--- config.mk ---
export PLATFORM = ihp-sg13g2
export DESIGN_NAME = cascade_scan_ctrl
export DESIGN_NICKNAME = d
export VERILOG_FILES = /design/src/rtl/cascade_scan_ctrl.sv
export SDC_FILE = /design/constraint.sdc
export NUM_CORES = 1
export LEC_CHECK = 0
export BUFFER_PORTS_ARGS = -buffer_cell sg13g2_buf_2
export CAP_MARGIN = 20
export CORE_MARGIN = 20
export CORE_UTILIZATION = 30
export CTS_CLUSTER_SIZE = 5
export DETAILED_ROUTE_END_ITERATION = 8
export REMOVE_ABC_BUFFERS = 1
export SYNTH_ARGS = -nofsm -noshare
export SYNTH_HDL_FRONTEND = slang
export SYNTH_SLANG_ARGS = --single-unit
--- constraint.sdc ---
create_clock -name clk -period 1.4 [get_ports clk]
set_input_delay 0.14 -clock clk [delete_from_list [all_inputs] [get_ports clk]]
set_output_delay 0.14 -clock clk [all_outputs]
set_load 0.01 [all_outputs]
--- src/rtl/cascade_scan_ctrl.sv ---
// cascade_scan_ctrl: multi-scale window/stage sequencer for the Haar cascade face detector.
// Owns the raster scan, stage and scale counters and presents backpressured detections.
module cascade_scan_ctrl #(
    parameter int IMG_W      = 64,
    parameter int IMG_H      = 64,
    parameter int WIN        = 24,
    parameter int STEP       = 2,
    parameter int NUM_STAGES = 22,
    parameter int NUM_SCALES = 3,
    localparam int XW = $clog2(IMG_W),
    localparam int YW = $clog2(IMG_H),
    localparam int SW = $clog2(NUM_STAGES + 1),
    localparam int CW = $clog2(NUM_SCALES + 1)
) (
    input  logic          clk,
    input  logic          rst,
    input  logic          start,
    output logic          ii_start,
    input  logic          ii_done,
    output logic          stage_start,
    input  logic          stage_done,
    input  logic          stage_passed,
    output logic [XW-1:0] win_x,
    output logic [YW-1:0] win_y,
    output logic [SW-1:0] stage_idx,
    output logic [CW-1:0] scale_idx,
    output logic          det_valid,
    input  logic          det_ready,
    output logic [XW-1:0] det_x,
    output logic [YW-1:0] det_y,
    output logic [CW-1:0] det_scale,
    output logic [15:0]   det_count,
    output logic          busy,
    output logic          done,
    output logic [2:0]    state
);

    // Largest window origin reachable with the given stride.
    localparam int XMAX = ((IMG_W - WIN) / STEP) * STEP;
    localparam int YMAX = ((IMG_H - WIN) / STEP) * STEP;

    typedef enum logic [2:0] {
        IDLE        = 3'd0,
        COMPUTE_II  = 3'd1,
        INIT_SCAN   = 3'd2,
        EVAL        = 3'd3,
        NEXT_STAGE  = 3'd4,
        NEXT_WINDOW = 3'd5,
        FINISH      = 3'd6,
        REPORT      = 3'd7
    } state_t;

    state_t        state_q, state_n;
    logic [XW-1:0] win_x_n, det_x_n;
    logic [YW-1:0] win_y_n, det_y_n;
    logic [SW-1:0] stage_idx_n;
    logic [CW-1:0] scale_idx_n, det_scale_n;
    logic [15:0]   det_count_n;
    logic          ii_start_n, stage_start_n, det_valid_n, busy_n, done_n;

    logic last_stage, last_win, last_scale, x_wrap;

    assign last_stage = (stage_idx == SW'(NUM_STAGES - 1));
    assign last_scale = (scale_idx == CW'(NUM_SCALES - 1));
    assign last_win   = (win_x == XW'(XMAX)) && (win_y == YW'(YMAX));
    assign x_wrap     = (int'(win_x) + STEP) > XMAX;

    always_comb begin
        state_n     = state_q;
        win_x_n     = win_x;
        win_y_n     = win_y;
        stage_idx_n = stage_idx;
        scale_idx_n = scale_idx;
        det_x_n     = det_x;
        det_y_n     = det_y;
        det_scale_n = det_scale;
        det_count_n = det_count;

        case (state_q)
            IDLE: begin
                if (start) begin
                    state_n     = COMPUTE_II;
                    scale_idx_n = '0;
                    det_count_n = '0;
                end
            end
            COMPUTE_II: begin
                if (ii_done) state_n = INIT_SCAN;
            end
            INIT_SCAN: begin
                win_x_n     = '0;
                win_y_n     = '0;
                stage_idx_n = '0;
                state_n     = EVAL;
            end
            EVAL: begin
                if (stage_done) begin
                    if (!stage_passed) begin
                        state_n = NEXT_WINDOW;
                    end else if (last_stage) begin
                        state_n     = REPORT;
                        det_x_n     = win_x;
                        det_y_n     = win_y;
                        det_scale_n = scale_idx;
                    end else begin
                        state_n = NEXT_STAGE;
                    end
                end
            end
            NEXT_STAGE: begin
                stage_idx_n = stage_idx + SW'(1);
                state_n     = EVAL;
            end
            REPORT: begin
                if (det_ready) begin
                    if (det_count != 16'hFFFF) det_count_n = det_count + 16'd1;
                    state_n = NEXT_WINDOW;
                end
            end
            NEXT_WINDOW: begin
                stage_idx_n = '0;
                if (!last_win) begin
                    state_n = EVAL;
                    if (x_wrap) begin
                        win_x_n = '0;
                        win_y_n = win_y + YW'(STEP);
                    end else begin
                        win_x_n = win_x + XW'(STEP);
                    end
                end else if (!last_scale) begin
                    scale_idx_n = scale_idx + CW'(1);
                    state_n     = COMPUTE_II;
                end else begin
                    state_n = FINISH;
                end
            end
            FINISH: begin
                state_n = IDLE;
            end
            default: state_n = IDLE;
        endcase

        // Pulses and flags are derived from the upcoming state so they line up with it.
        ii_start_n    = (state_n == COMPUTE_II) && (state_q != COMPUTE_II);
        stage_start_n = (state_n == EVAL) && (state_q != EVAL);
        det_valid_n   = (state_n == REPORT);
        done_n        = (state_n == FINISH);
        busy_n        = (state_n != IDLE);
    end

    always_ff @(posedge clk) begin
        if (rst) begin
            state_q     <= IDLE;
            win_x       <= '0;
            win_y       <= '0;
            stage_idx   <= '0;
            scale_idx   <= '0;
            det_x       <= '0;
            det_y       <= '0;
            det_scale   <= '0;
            det_count   <= '0;
            det_valid   <= 1'b0;
            ii_start    <= 1'b0;
            stage_start <= 1'b0;
            done        <= 1'b0;
            busy        <= 1'b0;
        end else begin
            state_q     <= state_n;
            win_x       <= win_x_n;
            win_y       <= win_y_n;
            stage_idx   <= stage_idx_n;
            scale_idx   <= scale_idx_n;
            det_x       <= det_x_n;
            det_y       <= det_y_n;
            det_scale   <= det_scale_n;
            det_count   <= det_count_n;
            det_valid   <= det_valid_n;
            ii_start    <= ii_start_n;
            stage_start <= stage_start_n;
            done        <= done_n;
            busy        <= busy_n;
        end
    end

    assign state = state_q;

endmodule
==> flow_summary.json, run 1 <==
{
  "outcome": "completed",
  "n_antenna_cell": 0,
  "avgSynthCellArea_um2": 14.94,
  "holdWs_ns": 0.07574,
  "required_ns": 1.49,
  "grt_overflow": 0,
  "initialDrtViolationCount": 145,
  "tap_cells": 0,
  "place_hpwl_um": 9609,
  "ys.warnings.count": 1,
  "crit_chain": "buf_1 > nor2_1 > nand2_2 > a22oi_1 > nand4_1 > a221oi_1",
  "synth_comb_area_leader": "simple AND/OR/NAND/NOR gates",
  "cp_slowest_cell": "dfrbpq_1",
  "layout_setup_ws_ns": 0.09740,
  "wl_per_cell_um": 23.14,
  "drv_cap": 0,
  "cts_tree": "done",
  "synthXorXnorAreaFrac_pct": 0.8051,
  "hold_violations": 0,
  "via_count": 2912,
  "setup_viol": 0,
  "syn_area_um2": 5409,
  "relSlewSlack_pct": 88.83,
  "tightest_slew_ns": 0.2802,
  "grtUsageTotal_pct": 5.337,
  "r2r_setup_slack_ns": 0.1,
  "die_x_um": 174.3,
  "numCtsBuffers": 9,
  "antenna_found_initial": 0,
  "multi_input_area_um2": 2502,
  "seq_area_um2": 2598,
  "fin_setup_tns_ns": 0,
  "synth_area_leader_cell": "dfrbpq_1",
  "synthTopCellsByCount": "53 x dfrbpq_1, 48 x a21oi_1, 44 x nand2_1",
  "viasPerCell": 5.643,
  "synthMuxAreaShare_pct": 0,
  "synthCells": 362,
  "ys_top_cells_by_area": "dfrbpq_1 48%, a21oi_1 8.1%, o21ai_1 6.5%, nand2_1 5.9%, nor2_1 4.0%",
  "maxSlewViolCount": 0,
  "drive_gt1_share_pct": 17.64,
  "yosysSeqAreaShare_pct": 48.01,
  "grt_pass1_vias": 2956,
  "min_period_ns": 1.303,
  "io_pins": 64,
  "nets": 522,
  "critPathKind": "reg -> reg",
  "p_per_area_nw_per_um2": 425.5,
  "cp-end-kind": "register",
  "crit_arrival_ns": 1.40,
  "synth.most_common_cell": "dfrbpq_1",
  "final.period_utilization_pct": 93.04,
  "timing.fmax_ghz": 0.7677,
  "slowest_delay_ns": 0.22,
  "design.die.area_um2": 30370,
  "n_fill_cell": 1136,
  "place.port_buffers": 59,
  "grt_pass1_wl_um": 18630,
  "critPathLaunchType": "register",
  "synth-compound-area-share_pct": 17.84,
  "firstDrtPassIters": 4,
  "leakagePower_nw": 675.6,
  "synth-main-ff-cell": "dfrbpq_1",
  "cts_root_buffer": "buf_4",
  "hold_path.class": "in -> reg",
  "clkTransAtPathRegs_ns": 0.05,
  "clock_latency_ns": 0.24,
  "timing.critical_path.buf_inv": 1,
  "synth-simple-area-share_pct": 27.47,
  "htree_levels": 3,
  "finalNonFillerCells": 516,
  "dp_cells": 496,
  "numClockSinks": 53,
  "num_rows": 34,
  "place_congestion": 0.4930,
  "grt_max_degree": 9,
  "clock_skew_ns": 0.007694,
  "yosysTopAreaCellShare_pct": 48.01,
  "irDropWorstVdd_mv": 19.81,
  "die_h_um": 174.3,
  "drv_fanout": 0,
  "ys_types": 36,
  "core_um2": 17210,
  "drcViolationCount": 0,
  "crit_family": "simple AND/OR/NAND/NOR gates",
  "pre_cts_ws_ns": 0.05045,
  "hold_buffers": 0,
  "ant_nets": 0,
  "drt_wl_total_um": 11940,
  "cp_max_fo": 6,
  "clockBufferDepth": 2,
  "synth_seq_cells": 53,
  "area_growth_pct": 23.85,
  "start_util_pct": 31.43
}
flip-flops by register name, summed over array words and instances, names as in the netlist:
signal       flops
win_y            5
det_y            5
busy             1
stage_idx        5
state            3
det_scale        2
det_count       16
scale_idx        2
ii_start         1
det_x            5
stage_start      1
det_valid        1
done             1
win_x            5
through the flow:
stage,utilization (%),area (um2),total power [W]
finish,38.92,6699,0.002850
global route,38.92,6699,0.002951
CTS,38.44,6615,0.002864
detailed placement,37.58,6468,0.002292
global placement,37.58,6468,0.002291
floorplan,-,5597,0.002206
per-layer routing:
metal	track usage, %	vias up	routed length, um
Metal5	0	-	0
Metal4	0	0	295
Metal3	8.300	41	5354
Metal2	13.69	1331	6292
Metal1	-	1540	-
cells by family after synthesis:
logic type,count (synthesis)
simple gates,163
flops,53
buf+inv,40
xor+xnor,3
compound gates,101
other cells,2
worst register-to-register path: stages, from the launching register on:
cell and delay [ns]:
dfrbpq_1 0.22, buf_1 0.14, nor2_1 0.14, nand2_2 0.11, a22oi_1 0.19, nand4_1 0.20
a221oi_1 0.17
worst paths after layout:
check	from	cells past startpoint	end
setup reg to reg	state[0]	6	win_y[3]
hold reg to reg	det_y[1]	2	det_y[1]
hold / removal	rst	2	state[0]
setup / recovery	state[0]	6	win_y[3]
report_power, final:
group | total [W] | switching [W] | internal (W)
clock network | 0.000579 | 0.000334 | 0.000244
logic | 0.000203 | 0.000136 | 0.0000670
registers | 0.00207 | 0.00000650 | 0.00206
layout make-up:
| cell class | count | area share [%] |
|---|---|---|
| Clock inverter | 3 | 0.2438 |
| Timing Repair Buffer | 110 | 14.11 |
| Inverter | 17 | 1.381 |
| Multi-Input combinational cell | 267 | 37.35 |
| Clock buffer | 9 | 1.950 |
| Tie cell | 57 | 6.176 |
| Sequential cell | 53 | 38.79 |
cells in the final DEF, fill, tap and decap left out, drive strengths merged:
cell type	Yosys	final
a21o	5	5
tielo	1	4
and2	15	15
nor2	31	31
and3	9	9
xnor2	2	2
nor2b	13	13
nor3	7	7
o21ai	39	39
and4	5	5
a22oi	5	5
nand2b	4	4
dfrbpq	53	53
nand4	10	10
nand3	12	12
tiehi	1	53
inv	17	20
nor4	4	4
nand3b	3	3
or4	1	1
nand2	46	46
or3	2	2
a21oi	50	50
or2	1	1
buf	23	119
xor2	1	1
a221oi	2	2
timing repair:
item / CTS / global route
setup buffers: 0 / 8
endpoints found under the setup margin: 0 / 16
gates resized for setup: 0 / 6
No activity file was read; power rests on OpenSTA's default activity.
==> run 2: changes to the inputs <==
--- a/config.mk
+++ b/config.mk
@@ -7,10 +7,13 @@
 export LEC_CHECK = 0
 export BUFFER_PORTS_ARGS = -buffer_cell sg13g2_buf_2
 export CAP_MARGIN = 20
+export CELL_PAD_IN_SITES_DETAIL_PLACEMENT = 1
+export CELL_PAD_IN_SITES_GLOBAL_PLACEMENT = 1
 export CORE_MARGIN = 20
 export CORE_UTILIZATION = 30
 export CTS_CLUSTER_SIZE = 5
 export DETAILED_ROUTE_END_ITERATION = 8
+export PLACE_DENSITY_LB_ADDON = 0.1
 export REMOVE_ABC_BUFFERS = 1
 export SYNTH_ARGS = -nofsm -noshare
 export SYNTH_HDL_FRONTEND = slang
==> flow_summary.json, run 2 (synthesis gave the netlist of run 1 again) <==
{
  "drv_fanout": 0,
  "grtUsageTotal_pct": 5.823,
  "clock_latency_ns": 0.24,
  "critPathLaunchType": "register",
  "pre_cts_ws_ns": 0.02674,
  "slowest_delay_ns": 0.25,
  "crit_chain": "nor2b_2 > nand4_1 > o21ai_1 > buf_1 > nand2_1 > nor4_1",
  "p_per_area_nw_per_um2": 430.5,
  "fin_util_pct": 38.82,
  "cts_tree": "done",
  "cp-end-kind": "register",
  "drv_cap": 0,
  "drive_gt1_share_pct": 17.83,
  "nets": 522,
  "antenna_found_initial": 0,
  "area_growth_pct": 23.52,
  "grt_pass1_vias": 3162,
  "cp_max_fo": 4,
  "ant_nets": 0,
  "final_common_cell": "buf_2",
  "wl_per_cell_um": 25.16,
  "start_util_pct": 31.43,
  "firstDrtPassIters": 4,
  "timing.critical_path.buf_inv": 1,
  "relSlewSlack_pct": 89.77,
  "n_antenna_cell": 0,
  "wl_metal2_um": 6456,
  "io_pins": 64,
  "viasPerCell": 5.605,
  "clockBufferDepth": 2,
  "place.port_buffers": 59,
  "leakagePower_nw": 637.5,
  "place_hpwl_um": 10370,
  "min_period_ns": 1.300,
  "num_rows": 34,
  "maxSlewViolCount": 0,
  "grt_max_degree": 9,
  "tap_cells": 0,
  "drt_wl_total_um": 12980,
  "hold_path.class": "in -> reg",
  "via_count": 2892,
  "wl_metal4_um": 69,
  "critPathKind": "reg -> reg",
  "htree_levels": 3,
  "core_um2": 17210,
  "die_x_um": 174.3,
  "timing.fmax_ghz": 0.7691,
  "crit_family": "simple AND/OR/NAND/NOR gates",
  "outcome": "completed",
  "die_h_um": 174.3,
  "cts_root_buffer": "buf_4",
  "tightest_slew_ns": 0.2566,
  "layout_setup_ws_ns": 0.09971,
  "drcViolationCount": 0,
  "irDropWorstVdd_mv": 6.784,
  "required_ns": 1.49,
  "top_register": "det_count",
  "clkTransAtPathRegs_ns": 0.05,
  "hold_violations": 0,
  "initialDrtViolationCount": 94,
  "place_congestion": 0.5130,
  "design.die.area_um2": 30370,
  "grt_overflow": 0,
  "crit_arrival_ns": 1.39,
  "setup_viol": 0,
  "grt_pass1_wl_um": 20470,
  "cp_slowest_cell": "dfrbpq_1",
  "final.period_utilization_pct": 92.88,
  "metal3WireLength_um": 6456,
  "numCtsBuffers": 9,
  "fin_setup_tns_ns": 0,
  "largest_reg_flops": 16,
  "clock_skew_ns": 0.008158,
  "numClockSinks": 53,
  "layout_common_cells": "66 x buf_2, 53 x tiehi, 50 x dfrbpq_1"
}
[run 2: cell type report]
type	instances	area, um2
clock inverters	3	16.33
multi-input cells	267	2507
repair buffers	110	918.1
inverters	17	92.53
fillers	1252	10530
tie cells	57	413.7
clock buffers	9	130.6
flip-flops and latches	53	2602
[run 2: per-layer routing]
metal	GRT usage [%]	vias up	share of wire (%)
Metal1	-	1541	-
Metal2	13.20	1341	50
Metal3	10.38	10	50
Metal4	0	0	0.53
Metal5	0	-	0
[run 2: final timing paths]
path                 from        end  slack [ns]  depth (start not counted)
min                   rst   state[2]        0.10                          2
min reg2reg      det_y[1]   det_y[1]        0.30                          2
max reg2reg  scale_idx[1]  det_valid         0.1                          6
max          scale_idx[1]  det_valid         0.1                          6
[run 2: through the flow]
stage          total power (W)  hold WS [ns]  area (um2)  std cells
3_5_place_dp          0.002297        0.2910        6465        498
2_1_floorplan         0.002206        0.1927        5597        394
5_1_grt               0.002990       0.09948        6681        516
4_1_cts               0.002904       0.09743        6626        512
6_report              0.002876        0.1016        6681        516
3_3_place_gp          0.002296        0.2873        6465        498
[run 2: repair_timing]
| item | in CTS | in global routing |
|---|---|---|
| hold buffers | 0 | 0 |
| pin swaps | 1 | 5 |
| endpoints found under the setup margin | 1 | 16 |
| hold endpoints to repair | 0 | 0 |
| setup buffers | 2 | 4 |
| resized for setup | 0 | 9 |
[run 2: power breakdown]
part	switching (W)	total (W)	internal [W]
Combinational	0.000135	0.000203	0.0000674
Sequential	0.0000106	0.00207	0.00206
Clock	0.000356	0.000601	0.000244
Total	0.000502	0.00288	0.00237
